$ cat config.mk
export PLATFORM = asap7
export DESIGN_NAME = frame_source_arbiter
export DESIGN_NICKNAME = d
export VERILOG_FILES = /design/src/rtl/frame_source_arbiter.sv
export SDC_FILE = /design/constraint.sdc
export NUM_CORES = 1
export LEC_CHECK = 0
export ABC_AREA = 1
export BUFFER_PORTS_ARGS = -buffer_cell BUFx2_ASAP7_75t_R
export CAP_MARGIN = 10
export CORE_AREA = 1 1 36.6 36.8
export CORNER = TC
export DETAILED_ROUTE_END_ITERATION = 8
export DIE_AREA = 0 0 37.6 37.8
export PLACE_DENSITY_LB_ADDON = 0.15
export SLEW_MARGIN = 30
export SYNTH_ARGS = -nofsm -noshare
export SYNTH_HDL_FRONTEND = slang
export SYNTH_SLANG_ARGS = --single-unit
$ cat constraint.sdc
# times in ps, capacitances in fF
create_clock -name ACLK -period 360 [get_ports ACLK]
set_input_delay 54 -clock ACLK [delete_from_list [all_inputs] [get_ports ACLK]]
set_output_delay 54 -clock ACLK [all_outputs]
set_load 2 [all_outputs]
$ cat src/rtl/frame_source_arbiter.sv
// frame_source_arbiter: packet-granular round-robin arbiter sharing one
// frame-forming datapath between NUM_SRC AXI-Stream requesters.
// A grant is held for a whole frame and released only after the tlast
// handshake. The header configuration of the winner is latched at grant time.
// Optional feature: define FRAME_ARB_STATS_EN to add per-source 16-bit
// frame counters on output Frame_Count.
module frame_source_arbiter #(
    parameter int unsigned NUM_SRC    = 4,
    parameter int unsigned DATA_WIDTH = 64
) (
    input  logic                       ACLK,
    input  logic                       ARESETN,
    input  logic [NUM_SRC*DATA_WIDTH-1:0] S_AXIS_tdata,
    input  logic [NUM_SRC*8-1:0]       S_AXIS_tkeep,
    input  logic [NUM_SRC-1:0]         S_AXIS_tvalid,
    input  logic [NUM_SRC-1:0]         S_AXIS_tlast,
    output logic [NUM_SRC-1:0]         S_AXIS_tready,
    input  logic [NUM_SRC*48-1:0]      Cfg_Destination_Address,
    input  logic [NUM_SRC*48-1:0]      Cfg_Source_Address,
    input  logic [NUM_SRC*16-1:0]      Cfg_Link_Type,
    input  logic [NUM_SRC*16-1:0]      Cfg_SyncWord,
    input  logic [NUM_SRC*14-1:0]      Cfg_Packet_Size,
    output logic [DATA_WIDTH-1:0]      M_AXIS_tdata,
    output logic [7:0]                 M_AXIS_tkeep,
    output logic                       M_AXIS_tvalid,
    output logic                       M_AXIS_tlast,
    input  logic                       M_AXIS_tready,
    output logic [47:0]                Destination_Address,
    output logic [47:0]                Source_Address,
    output logic [15:0]                Link_Type,
    output logic [15:0]                SyncWord,
    output logic [13:0]                Packet_Size,
    output logic [NUM_SRC-1:0]         Grant,
    output logic                       Frame_Active
`ifdef FRAME_ARB_STATS_EN
    ,
    output logic [NUM_SRC*16-1:0]      Frame_Count
`endif
);

    localparam int unsigned KEEP_W  = 8;
    localparam int unsigned MAC_W   = 48;
    localparam int unsigned TYPE_W  = 16;
    localparam int unsigned SYNC_W  = 16;
    localparam int unsigned SIZE_W  = 14;
    localparam int unsigned CNT_W   = 16;
    localparam int unsigned PTR_W   = (NUM_SRC > 1) ? $clog2(NUM_SRC) : 1;

    typedef enum logic {
        ST_IDLE = 1'b0,
        ST_BUSY = 1'b1
    } state_t;

    state_t             state;
    state_t             state_next;
    logic [PTR_W-1:0]   rr_ptr;
    logic [PTR_W-1:0]   gnt_idx;
    logic [PTR_W-1:0]   win_idx;
    logic [PTR_W-1:0]   cand_idx;
    logic               win_found;
    logic               beat_done;

    logic [DATA_WIDTH-1:0] src_data [NUM_SRC];
    logic [KEEP_W-1:0]     src_keep [NUM_SRC];
    logic [MAC_W-1:0]      src_da   [NUM_SRC];
    logic [MAC_W-1:0]      src_sa   [NUM_SRC];
    logic [TYPE_W-1:0]     src_lt   [NUM_SRC];
    logic [SYNC_W-1:0]     src_sw   [NUM_SRC];
    logic [SIZE_W-1:0]     src_ps   [NUM_SRC];

    // Unpack the per-source slices into arrays indexed by source number
    for (genvar i = 0; i < NUM_SRC; i++) begin : g_unpack
        assign src_data[i] = S_AXIS_tdata[i*DATA_WIDTH +: DATA_WIDTH];
        assign src_keep[i] = S_AXIS_tkeep[i*KEEP_W +: KEEP_W];
        assign src_da[i]   = Cfg_Destination_Address[i*MAC_W +: MAC_W];
        assign src_sa[i]   = Cfg_Source_Address[i*MAC_W +: MAC_W];
        assign src_lt[i]   = Cfg_Link_Type[i*TYPE_W +: TYPE_W];
        assign src_sw[i]   = Cfg_SyncWord[i*SYNC_W +: SYNC_W];
        assign src_ps[i]   = Cfg_Packet_Size[i*SIZE_W +: SIZE_W];
    end

    // Round-robin search: first requester at or above rr_ptr, with wrap
    always_comb begin
        win_found = 1'b0;
        win_idx   = '0;
        cand_idx  = '0;
        for (int unsigned k = 0; k < NUM_SRC; k++) begin
            cand_idx = PTR_W'((32'(rr_ptr) + k) % NUM_SRC);
            if (!win_found && S_AXIS_tvalid[cand_idx]) begin
                win_found = 1'b1;
                win_idx   = cand_idx;
            end
        end
    end

    // Next-state and combinational datapath mux toward the frame former
    always_comb begin
        state_next    = state;
        M_AXIS_tdata  = '0;
        M_AXIS_tkeep  = '0;
        M_AXIS_tvalid = 1'b0;
        M_AXIS_tlast  = 1'b0;
        S_AXIS_tready = '0;
        beat_done     = 1'b0;
        case (state)
            ST_IDLE: begin
                if (win_found) begin
                    state_next = ST_BUSY;
                end
            end
            ST_BUSY: begin
                M_AXIS_tdata           = src_data[gnt_idx];
                M_AXIS_tkeep           = src_keep[gnt_idx];
                M_AXIS_tvalid          = S_AXIS_tvalid[gnt_idx];
                M_AXIS_tlast           = S_AXIS_tlast[gnt_idx];
                S_AXIS_tready[gnt_idx] = M_AXIS_tready;
                beat_done = S_AXIS_tvalid[gnt_idx] & M_AXIS_tready & S_AXIS_tlast[gnt_idx];
                if (beat_done) begin
                    state_next = ST_IDLE;
                end
            end
            default: begin
                state_next = ST_IDLE;
            end
        endcase
    end

    // State, grant, pointer and header latches
    always_ff @(posedge ACLK) begin
        if (!ARESETN) begin
            state               <= ST_IDLE;
            rr_ptr              <= '0;
            gnt_idx             <= '0;
            Grant               <= '0;
            Frame_Active        <= 1'b0;
            Destination_Address <= '0;
            Source_Address      <= '0;
            Link_Type           <= '0;
            SyncWord            <= '0;
            Packet_Size         <= '0;
        end else begin
            state        <= state_next;
            Frame_Active <= (state_next == ST_BUSY);
            if ((state == ST_IDLE) && win_found) begin
                gnt_idx             <= win_idx;
                Grant               <= NUM_SRC'(1) << win_idx;
                Destination_Address <= src_da[win_idx];
                Source_Address      <= src_sa[win_idx];
                Link_Type           <= src_lt[win_idx];
                SyncWord            <= src_sw[win_idx];
                Packet_Size         <= src_ps[win_idx];
            end
            if (beat_done) begin
                Grant  <= '0;
                rr_ptr <= (gnt_idx == PTR_W'(NUM_SRC - 1)) ? '0 : gnt_idx + 1'b1;
            end
        end
    end

`ifdef FRAME_ARB_STATS_EN
    logic [CNT_W-1:0] frame_cnt [NUM_SRC];

    // Per-source completed-frame counters, wrapping at 16 bits
    always_ff @(posedge ACLK) begin
        if (!ARESETN) begin
            for (int i = 0; i < NUM_SRC; i++) begin
                frame_cnt[i] <= '0;
            end
        end else if (beat_done) begin
            frame_cnt[gnt_idx] <= frame_cnt[gnt_idx] + CNT_W'(1);
        end
    end

    for (genvar i = 0; i < NUM_SRC; i++) begin : g_cnt_pack
        assign Frame_Count[i*CNT_W +: CNT_W] = frame_cnt[i];
    end
`endif

endmodule

=== Word level (Yosys, flattened, before mapping) ===
Index checks and enable logic that the tools add are counted.

* Output and inout bits: 225
* Register bits: 151

* Shifts and indexed selects: 1
* Muxes and demuxes: 53
* Reduce and logical (&&, ||, !) cells: 9
* Equal/unequal tests: 1
* Bitwise gates (word level): 7
* Add/subtract/negate cells: 4
* Magnitude comparators: 8

{| class="wikitable"
|+ Operators by type and width
! kind !! number
|-
| $bmux 48 s2 || 2
|-
| $mux 48 || 4
|-
| $mux 64 || 3
|-
| $bmux 64 s2 || 1
|-
| $bmux 16 s2 || 2
|-
| $mux 16 || 4
|-
| $bmux 14 s2 || 1
|-
| $mux 14 || 2
|-
| $mux 8 || 3
|-
| $bmux 8 s2 || 1
|-
| $mux 1 || 16
|-
| $lt 2x3->1 const B || 5
|-
| $bmux 1 s2 || 6
|-
| $mux 2 || 5
|-
| $ge 3x3->1 const B || 2
|-
| $not 2->3 || 2
|-
| $logic_and 1x1->1 || 5
|-
| $add 2x1->2 const B || 2
|-
| $add 2x2->2 const B || 2
|-
| $and 4x4->4 || 1
|-
| $mux 4 || 1
|-
| $shl 1x2->4 const A || 1
|-
| $logic_not 1->1 || 3
|-
| $and 1x1->1 || 2
|-
| 6 further kinds || 7
|}

=== Depth between registers and ports, before layout ===
Gate-level depths: netlist of run 1.

* Depth in word-level cells: 16
* Gate-level depth with buffers: 15
* Gate-level depth less buffers: 11

=== Least setup slack after synthesis of run 1 ===
OpenSTA, ideal clock, no wires.

* Kind: reg2reg
* Start point: reg rr_ptr[0]
* End point: reg Destination_Address[0]
* Stages on the path, launching flop included: 13
* Required time: 339.3 ps
* Arrival time: 327.9 ps
* Setup slack: 11.5 ps
* Library setup time: 20.7 ps
* Period minus slack after synthesis: 348.5 ps
* Path through: DFFHQNx1 -> INVx2 -> NAND2x1 -> AOI21x1 -> NOR2x1 -> NAND2x1 -> NOR2x1 -> NOR2x2 -> BUFx3 -> BUFx2 -> OAI21x1 -> AO21x1 -> AOI21x1

* Cells in the longest elaborated chain, start to end: 16
* Elaborated cells between the ends (all ways): 30
* Those cells by class: add/sub: 3; mux: 19; bitwise: 1; reduce/logical: 7

{| class="wikitable"
|+ RTL lines
! item !! line !! source
|-
| start: declaration || 56 || <nowiki>logic [PTR_W-1:0] rr_ptr;</nowiki>
|-
| start signal: assignment || 155 || <nowiki>rr_ptr <= (gnt_idx == PTR_W'(NUM_SRC - 1)) ? '0 : gnt_idx + 1'b1;</nowiki>
|-
| branches (longest 16 deep; another with $add 2x1->2) || -- ||
|-
| end signal: assignment || 147 || <nowiki>Destination_Address <= src_da[win_idx];</nowiki>
|-
| end: declaration || 28 || <nowiki>output logic [47:0] Destination_Address,</nowiki>
|}

Parallel ways; which one is timed is not known. The select of a mux whose other input is x is not followed.
A chain may end at the register's enable or synchronous reset.

=== Worst setup path after layout of run 1 ===
* Start point: reg rr_ptr[0]
* End point: reg Source_Address[14]

* Cells in the longest elaborated chain, start to end: 16
* Elaborated cells between the ends (all ways): 30
* Those cells by class: add/sub: 3; mux: 19; bitwise: 1; reduce/logical: 7

{| class="wikitable"
|+ RTL lines
! item !! line !! source
|-
| branches (longest 16 deep; another with $add 2x1->2) || -- ||
|-
| end signal: assignment || 148 || <nowiki>Source_Address <= src_sa[win_idx];</nowiki>
|-
| end: declaration || 29 || <nowiki>output logic [47:0] Source_Address,</nowiki>
|}

Parallel ways; which one is timed is not known. The select of a mux whose other input is x is not followed.

==> results of run 1 <==
-- flip-flops by register name, indices dropped and copies added, names as in the netlist --
register	flops
Destination_Address	48
Source_Address	48
Link_Type	16
SyncWord	16
Packet_Size	14
Grant	4
gnt_idx	2
rr_ptr	2
state	1
-- logic make-up after synthesis --
logic type / Yosys count / synth area share
compound gates: 1094 / 0.518
simple gates: 494 / 0.187
buf+inv: 370 / 0.105
flops: 151 / 0.189
xor+xnor: 2 / 0.00138
-- how the worst max path moves through the flow --
stage               start                endpoint  slack [ps]  cells after the start
3_5_place_dp    rr_ptr[0]      Source_Address[46]         -29                     12
2_1_floorplan   rr_ptr[0]  Destination_Address[0]          11                     12
6_report        rr_ptr[0]      Source_Address[14]         -22                     14
5_1_grt         rr_ptr[0]      Source_Address[32]         -39                     14
3_3_place_gp    rr_ptr[0]      Source_Address[46]         -29                     12
4_1_cts        gnt_idx[1]        M_AXIS_tdata[62]         -35                      6
-- cell type report --
class,count,share of cell area
inverter,157,0.0183
clock inverter,10,0.00404
clock buffer,22,0.0184
timing repair buffer,1737,0.384
sequential,151,0.115
tap,331,0.0252
multi-input combinational,1590,0.435
-- placed cells by master (no fill, tap or decap), types with 19 or more instances in the layout --
cell type and instances:
AO21x1 283, AO22x1 128, AO22x2 19, AOI21x1 295
BUFx12f 50, BUFx16f 21, BUFx2 1490, BUFx3 83
BUFx6f 86, DFFHQNx1 150, INVx1 151, NAND2x1 428
NAND2x2 25, NOR2x1 25, OA21x2 73, OAI21x1 290
-- per-stage QoR --
step / hold WS (ps) / worst slack, ps / utilization / TNS (ps)
after floorplan: 57.1 / 11.5 / - / 0
after global placement: 64.0 / -29.0 / 0.258 / -2059
after detailed placement: 64.7 / -29.2 / 0.258 / -2080
after CTS: 0.0679 / -35.2 / 0.290 / -3660
after global routing: 0.0240 / -38.9 / 0.302 / -6462
final: 5.96 / -22.1 / 0.302 / -3002
-- power groups by stage --
stage | clock (uW) | sequential [uW] | combinational [uW]
2_1_floorplan | 0 | 657 | 1130
3_3_place_gp | 0 | 664 | 1680
3_5_place_dp | 0 | 664 | 1670
4_1_cts | 736 | 649 | 1800
5_1_grt | 753 | 652 | 2030
6_report | 720 | 649 | 1940
-- routing by layer --
layer  vias to the layer above  global-route usage  share of wire
M7                           -                   0              0
M5                           6              0.0435          0.072
M2                       14169               0.193           0.35
M4                         616              0.0450           0.11
M3                        1775               0.206           0.48
M6                           2                   0              0
M1                       10312                   -              -
-- critical path, delay by kind of cell, from the launching register on --
family                 cells  cell delay [ps]
AO/OA/AOI/OAI              4               56
XOR/XNOR                   1               42
buffers and inverters      5              128
flip-flops                 1               60
AND/OR/NAND/NOR            4               63
-- timing repair --
action | in CTS | in global routing
hold endpoints to repair | 141 | 14
gates resized for setup | 78 | 148
setup endpoints to repair | 220 | 224
cloned | 4 | 21
setup buffers | 11 | 34
pin swaps | 19 | 45
hold buffers | 389 | 20
==> run_results.csv, run 1 <==
group,metric,value,unit
status,status,"complete, but fails checks",
status,failed_checks,"negative setup slack",
synthesis,synth_seq_cells,151,
power_and_ir_drop,intPower,1970,uW
clock_network,cts_buffers,17,
finish,final.fill_count,6255,
sta,layout_setup_ws,-22.1,ps
clock_network,cts_tree,"built",
finish,layout.nets,4521,
finish,layout-drive-gt1-share,0.521,
finish,finalInstanceArea,383,um2
synthesis,netlist_instances,2111,
finish,fin_cells,3998,
power_and_ir_drop,p_sw_frac,0.404,
route,drt-m2-wl,4.30,mm
sta,finalClockSkew,6.80,ps
route,route.detailed.drc,0,
floorplan,die_w,37.6,um
route,wl_m3,5.91,mm
critical_path,crit_chain,"BUFx6f -> XOR2x2 -> OAI21x1 -> NAND2x1 -> BUFx3 -> NAND2x2 -> NOR2x2 -> BUFx6f -> BUFx12f -> BUFx3 -> OAI21x1 -> NAND2x1 -> AOI21x1 -> AOI21x1",
critical_path,crit_slowest_cell,"DFFHQNx1",
synthesis,ys_top_cells_by_area,"DFFHQNx1, NAND2x1, AOI21x1, OAI21x1, AO21x1",
sta,min_period_over_period,1.06,
route,first_pass_iters,4,
synthesis,yosys.area.top_type_share,0.189,
floorplan,die_y,37.8,um
critical_path,critical_path_class,"reg2reg",
synthesis,synth_cell_types,28,
critical_path,regToRegSetupSlack,-22,ps
hold_path,min_to,"Packet_Size[12]",
power_and_ir_drop,leakagePower,0.345,uW
place,io_buffers,1091,
floorplan,initial_utilization,0.184,
run,maxCapViolations,0,
place,place_inst,3490,
hold_path,hp-start,"Cfg_Packet_Size[12]",
synthesis,yosysMostFrequentCell,"NAND2x1",
sta,hold_viol_final,0,
critical_path,cp_data_required_time,429,ps
clock_network,cts.reportedPaths.clkPinSlew,16,ps
place,gp_congestion,0.594,
route,wl_per_cell,3.11,um
sta,slew_headroom,0.402,
floorplan,core_area,1270,um2
synthesis,synth_commonest_cells,"NAND2x1, AOI21x1, OAI21x1, AO21x1, INVx1",
sta,rsz0062_at_grt,"true",
clock_network,cts-root-buf,"BUFx8",
clock_network,htree_levels,4,
floorplan,die-area,1420,um2
power_and_ir_drop,pwr-share-clk,0.218,
power_and_ir_drop,seq_power_share,0.196,
global_route,grt_usage,0.0996,
place,hpwl,10.1,mm
synthesis,syn_area,233,um2
sta,drv_slew,0,
synthesis,yosysTopAreaCell,"DFFHQNx1",
sta,fin_crit,382,ps
global_route,first_global_vias,25703,
power_and_ir_drop,switching_power,1340,uW
floorplan,rows,132,
hold_path,worstHoldPathCells,4,
critical_path,r2r_cells,14,
power_and_ir_drop,power_density,8640,nW/um2
place,post_dp_cell_area,326,um2
route,postRouteAntennaNets,0,
route,dr_wl_m4,1.33,mm
clock_network,clock_sinks,151,
critical_path,cpPeakStageDelay,60,ps
finish,multi_input_area,166,um2
synthesis,synth_nets,2978,
critical_path,r2r_end,"Source_Address[14]",
power_and_ir_drop,vdd_drop_max,3760,uV
clock_network,clockBufferDepth,2,
synthesis,syn_avg_cell_area,0.110,um2
synthesis,synth_warnings,1,
finish,n_antenna_cell,0,
critical_path,worstPathArrival,451,ps
route,dr.first_iter.drc_count,287,
finish,ff_latch_area,44.0,um2
critical_path,worst-path-max-fanout,7,
power_and_ir_drop,power,3310,uW
sta,clock.fmax,2620,MHz
critical_path,r2r-start,"rr_ptr[0]",
synthesis,synth-async-reset-ratio,0,
route,viasPerCell,6.72,
global_route,grt_overflow,0,
critical_path,critPathCaptureType,"flip-flop",
global_route,grt_max_degree,51,
synthesis,seq_area_frac_synth,0.189,
global_route,grt_pass1_wl,16.8,mm
route,num_vias,26880,
floorplan,pin_count,1092,
power_and_ir_drop,p_comb_frac,0.586,
synthesis,synth_ff_type,"DFFHQNx1",
route,drt-total-wl,12.4,mm
hold_path,hp-class,"in2reg",
critical_path,cp-start-kind,"flip-flop",
sta,setup_viol,220,
clock_network,clk_latency,85,ps
finish,area_delta_synth_final,64.3,%
sta,worst_pin_slew,191,ps
Note: power is estimated with default switching activity, not from simulation.
==> run 2, diff against run 1 <==
- PLACE_DENSITY: unset -> 0.52
- PLACE_DENSITY_LB_ADDON: 0.15 -> unset
- RECOVER_POWER: unset -> 25
- SETUP_SLACK_MARGIN: unset -> 30.0
==> run_results.csv, run 2 (synthesized netlist as in run 1, its figures left out) <==
group,metric,value,unit
status,status,"complete, but fails checks",
status,failed_checks,"negative setup slack",
finish,largestRegisters,"Destination_Address x48, Source_Address x48",
floorplan,die-area,1420,um2
route,dr.first_iter.drc_count,320,
critical_path,cp_top_family,"buffers and inverters",
route,viasPerCell,6.86,
floorplan,pin_count,1092,
finish,utilization,0.314,
place,io_buffers,1091,
place,dp_slack,-31.9,ps
clock_network,clock_sinks,151,
finish,layout_commonest_cell,"BUFx2",
finish,area_delta_synth_final,70.7,%
place,post_dp_cell_area,329,um2
sta,min_period_over_period,1.08,
global_route,grt_pass1_wl,17.2,mm
sta,rsz0062_at_grt,"true",
run,maxCapViolations,0,
sta,drv_slew,0,
sta,worst_pin_slew,109,ps
critical_path,worstPathArrival,468,ps
floorplan,initial_utilization,0.184,
sta,layout_setup_ws,-28.8,ps
finish,n_antenna_cell,0,
route,num_vias,28006,
floorplan,die_w,37.6,um
route,wl_m3,6.09,mm
sta,slew_headroom,0.660,
critical_path,worst-path-buf-inv,5,
sta,finalSetupTns,-3646,ps
floorplan,die_y,37.8,um
clock_network,cts_buffers,17,
floorplan,rows,132,
place,gp_congestion,0.620,
hold_path,hp-class,"in2reg",
critical_path,cp_data_required_time,439,ps
critical_path,critical_path_class,"reg2reg",
power_and_ir_drop,leakagePower,0.369,uW
floorplan,core_area,1270,um2
clock_network,cts_tree,"built",
critical_path,cp-start-kind,"flip-flop",
clock_network,htree_levels,4,
critical_path,crit_slowest_cell,"DFFHQNx1",
power_and_ir_drop,power_density,8730,nW/um2
route,wl_per_cell,3.14,um
global_route,grt_usage,0.103,
sta,hold_ws,11.2,ps
finish,layout_common_cells,"BUFx2, NAND2x1, AOI21x1, OAI21x1, AO21x1",
global_route,first_global_vias,26771,
sta,clock.fmax,2570,MHz
route,dr_wl_m4,1.49,mm
global_route,grt_max_degree,38,
clock_network,clk_latency,85,ps
route,first_pass_iters,4,
sta,setup_viol,219,
clock_network,cts-root-buf,"BUFx8",
critical_path,critPathCaptureType,"flip-flop",
clock_network,cts.reportedPaths.clkPinSlew,15,ps
clock_network,clockBufferDepth,2,
place,hpwl,10.3,mm
finish,layout-drive-gt1-share,0.534,
sta,hold_viol_final,0,
critical_path,cpPeakStageDelay,57,ps
finish,final.fill_count,6006,
sta,finalClockSkew,6.94,ps
route,postRouteAntennaNets,0,
sta,fin_crit,389,ps
route,drt-m2-wl,4.20,mm
finish,finalInstanceArea,398,um2
critical_path,crit_chain,"BUFx6f -> BUFx6f -> NAND2x2 -> AOI21x1 -> NOR2x1 -> NAND2x1 -> NOR2x1 -> NOR2x2 -> BUFx6f -> BUFx12f -> BUFx12f -> OAI21x1 -> NAND2x1 -> AOI21x1 -> AOI21x1",
critical_path,worst-path-max-fanout,8,
global_route,grt_overflow,0,
route,route.detailed.drc,0,
power_and_ir_drop,vdd_drop_max,3410,uV
finish,layout.nets,4606,
route,drt-total-wl,12.8,mm
-- run 2: changes by cell type in the layout (fill, tap and decap cells not counted), moves of 4 or more --
cell / before / now
BUFx3: 83 / 122
NAND2x1: 428 / 420
BUFx2: 1490 / 1482
BUFx4: 0 / 4
BUFx6f: 86 / 104
BUFx12f: 50 / 86
BUFx10: 9 / 5
NAND2x2: 25 / 33
INVx8: 0 / 4
-- run 2: final cells by class --
class	count	area [um2]	area share
Clock buffer	19	5.95	0.0150
Clock inverter	13	2.46	0.00620
Multi-Input combinational cell	1591	167	0.420
Inverter	157	7.09	0.0178
Timing Repair Buffer	1821	161	0.406
Tap cell	331	9.65	0.0243
Sequential cell	151	44.0	0.111
-- run 2: tightest hold or removal path: cells and delay by family --
family                 cells  cell delay, ps
AOI/OAI and AO/OA          2              30
buffers and inverters      1              16
and+or+nand+nor            1              10
-- run 2: per-layer routing --
metal	up-vias	share of wire	track usage
M2	14672	0.33	0.197
M6	4	0	0
M5	4	0.082	0.0508
M4	698	0.12	0.0469
M7	-	0	0
M3	2145	0.47	0.210
M1	10483	-	-
-- run 2: path summary, 6_finish.rpt --
check,to,from,cells after the start,slack (ps)
setup / recovery,Destination_Address[0],rr_ptr[0],15,-29
hold reg to reg,state,state,1,62
setup reg to reg,Destination_Address[0],rr_ptr[0],15,-29
hold / removal,Destination_Address[44],Cfg_Destination_Address[44],4,11
-- run 2: timing repair --
action | CTS | global route
setup buffers | 40 | 27
cloned | 26 | 18
pin swaps | 93 | 59
endpoints found under the hold margin | 143 | 0
hold buffers | 416 | 0
endpoints found under the setup margin | 229 | 226
gates resized for setup | 221 | 117
-- run 2: power breakdown --
| part | switching, uW | total, uW | internal, uW | leakage (uW) |
|---|---|---|---|---|
| combinational | 1080 | 2130 | 1060 | 0.323 |
| sequential | 44.0 | 652 | 608 | 0.0343 |
| clock | 301 | 685 | 384 | 0.0117 |
| total | 1420 | 3470 | 2050 | 0.369 |
-- run 2: through the flow --
stage / cells / total power [uW]
floorplan: 2111 / 1820
finish: 4083 / 3470
CTS: 4038 / 3360
global placement: 3524 / 2390
detailed placement: 3524 / 2390
global route: 4083 / 3580
==> run 3, diff against run 2 <==
- TNS_END_PERCENT: unset -> 50
==> run_results.csv, run 3 (synthesized netlist as in run 1, its figures left out) <==
group,metric,value,unit
critical_path,cp_data_required_time,306,ps
place,post_dp_cell_area,326,um2
critical_path,critPathCaptureType,"primary output",
sta,layout_setup_ws,-32.1,ps
critical_path,crit_chain,"INVx3 -> NOR2x2 -> BUFx12f -> AO22x2 -> OA21x2 -> BUFx6f",
clock_network,cts-root-buf,"BUFx8",
sta,worst_pin_slew,175,ps
route,first_pass_iters,4,
global_route,grt_pass1_wl,17.5,mm
sta,rsz0062_at_grt,"true",
clock_network,clockBufferDepth,2,
finish,utilization,0.316,
place,gp_congestion,0.607,
route,dr.first_iter.drc_count,308,
clock_network,cts_buffers,17,
sta,finalSetupTns,-4462,ps
finish,layout.nets,4614,
sta,min_period_over_period,1.09,
floorplan,initial_utilization,0.184,
finish,layout_common_cells,"BUFx2, NAND2x1, AOI21x1, OAI21x1, AO21x1",
hold_path,hp-start,"Cfg_Destination_Address[169]",
critical_path,worstPathArrival,338,ps
sta,finalClockSkew,6.45,ps
route,postRouteAntennaNets,0,
sta,setup_viol,218,
clock_network,clock_sinks,151,
critical_path,cp-start-kind,"flip-flop",
route,drt-total-wl,13.2,mm
run,maxCapViolations,0,
finish,final.fill_count,5923,
global_route,first_global_vias,26735,
route,dr_wl_m4,1.58,mm
route,num_vias,28451,
sta,fin_crit,392,ps
route,viasPerCell,6.95,
route,route.detailed.drc,0,
clock_network,cts_tree,"built",
global_route,grt_overflow,0,
global_route,grt_usage,0.105,
floorplan,die_y,37.8,um
clock_network,clk_latency,86,ps
critical_path,r2r-start,"rr_ptr[0]",
sta,hold_viol_final,0,
sta,slew_headroom,0.454,
floorplan,die-area,1420,um2
clock_network,cts.reportedPaths.clkPinSlew,15,ps
power_and_ir_drop,power,3480,uW
route,wl_m3,6.28,mm
sta,drv_slew,0,
finish,layout_commonest_cell,"BUFx2",
floorplan,core_area,1270,um2
finish,finalInstanceArea,400,um2
critical_path,worst-path-max-fanout,28,
critical_path,critPathLaunch,"gnt_idx[0]",
place,hpwl,10.2,mm
hold_path,hp-class,"in2reg",
finish,largestRegisters,"Destination_Address x48, Source_Address x48",
finish,n_antenna_cell,0,
sta,clock.fmax,2550,MHz
finish,area_delta_synth_final,71.9,%
power_and_ir_drop,leakagePower,0.371,uW
power_and_ir_drop,vdd_drop_max,3890,uV
global_route,grt_max_degree,64,
status,status,"complete, but fails checks",
critical_path,cpPeakStageDelay,67,ps
clock_network,htree_levels,4,
floorplan,pin_count,1092,
floorplan,die_w,37.6,um
route,wl_per_cell,3.22,um
critical_path,critical_path_class,"reg2out",
place,io_buffers,1091,
power_and_ir_drop,power_density,8700,nW/um2
finish,layout-drive-gt1-share,0.535,
critical_path,crit_slowest_cell,"DFFHQNx1",
route,drt-m2-wl,4.27,mm
floorplan,rows,132,
status,failed_checks,"negative setup slack",
==> run 3: final cells by class <==
cell class,instances,area [um2],area share
Inverter,157,7.09,0.0177
Multi-Input combinational cell,1592,167,0.417
Sequential cell,151,44.0,0.110
Timing Repair Buffer,1828,163,0.407
Clock inverter,14,3.69,0.00921
Clock buffer,18,5.74,0.0143
Tap cell,331,9.65,0.0241
==> run 3: final timing paths <==
check	end	slack, ps	cells past startpoint
max	M_AXIS_tkeep[4]	-32	6
min	Destination_Address[25]	12	5
max reg2reg	Link_Type[13]	-32	17
min reg2reg	state	62	1
==> run 3: routing by layer <==
metal | vias to the layer above | GRT usage
M1 | 10500 | -
M2 | 14902 | 0.200
M3 | 2336 | 0.213
M4 | 693 | 0.0497
M5 | 12 | 0.0504
M6 | 8 | 0
M7 | - | 0
==> run 3: power breakdown <==
part | internal, uW | switching [uW]
sequential | 607 | 42.0
clock | 379 | 313
combinational | 1060 | 1090
==> run 3: stage by stage <==
| stage | hold slack [ps] | worst slack [ps] | cells |
|---|---|---|---|
| 2_1_floorplan | 57.1 | 19.0 | 2111 |
| 3_3_place_gp | 61.9 | -23.8 | 3472 |
| 3_5_place_dp | 62.4 | -25.7 | 3472 |
| 4_1_cts | 0.00329 | -45.7 | 4045 |
| 5_1_grt | 2.89 | -50.7 | 4091 |
| 6_report | 12.2 | -32.1 | 4091 |
==> run 3: what timing repair did <==
item	in CTS	in global routing
endpoints found under the hold margin	143	0
gates cloned	31	28
pin swaps	71	59
setup buffers	30	18
setup endpoints to repair	229	228
hold buffers	480	0
resized for setup	229	101
==> run 3: critical path: cells and delay by family (launching register included) <==
family / cells / cell delay [ps]
AO/OA/AOI/OAI: 2 / 74
flip-flops: 1 / 67
buffers and inverters: 3 / 67
AND/OR/NAND/NOR: 1 / 17
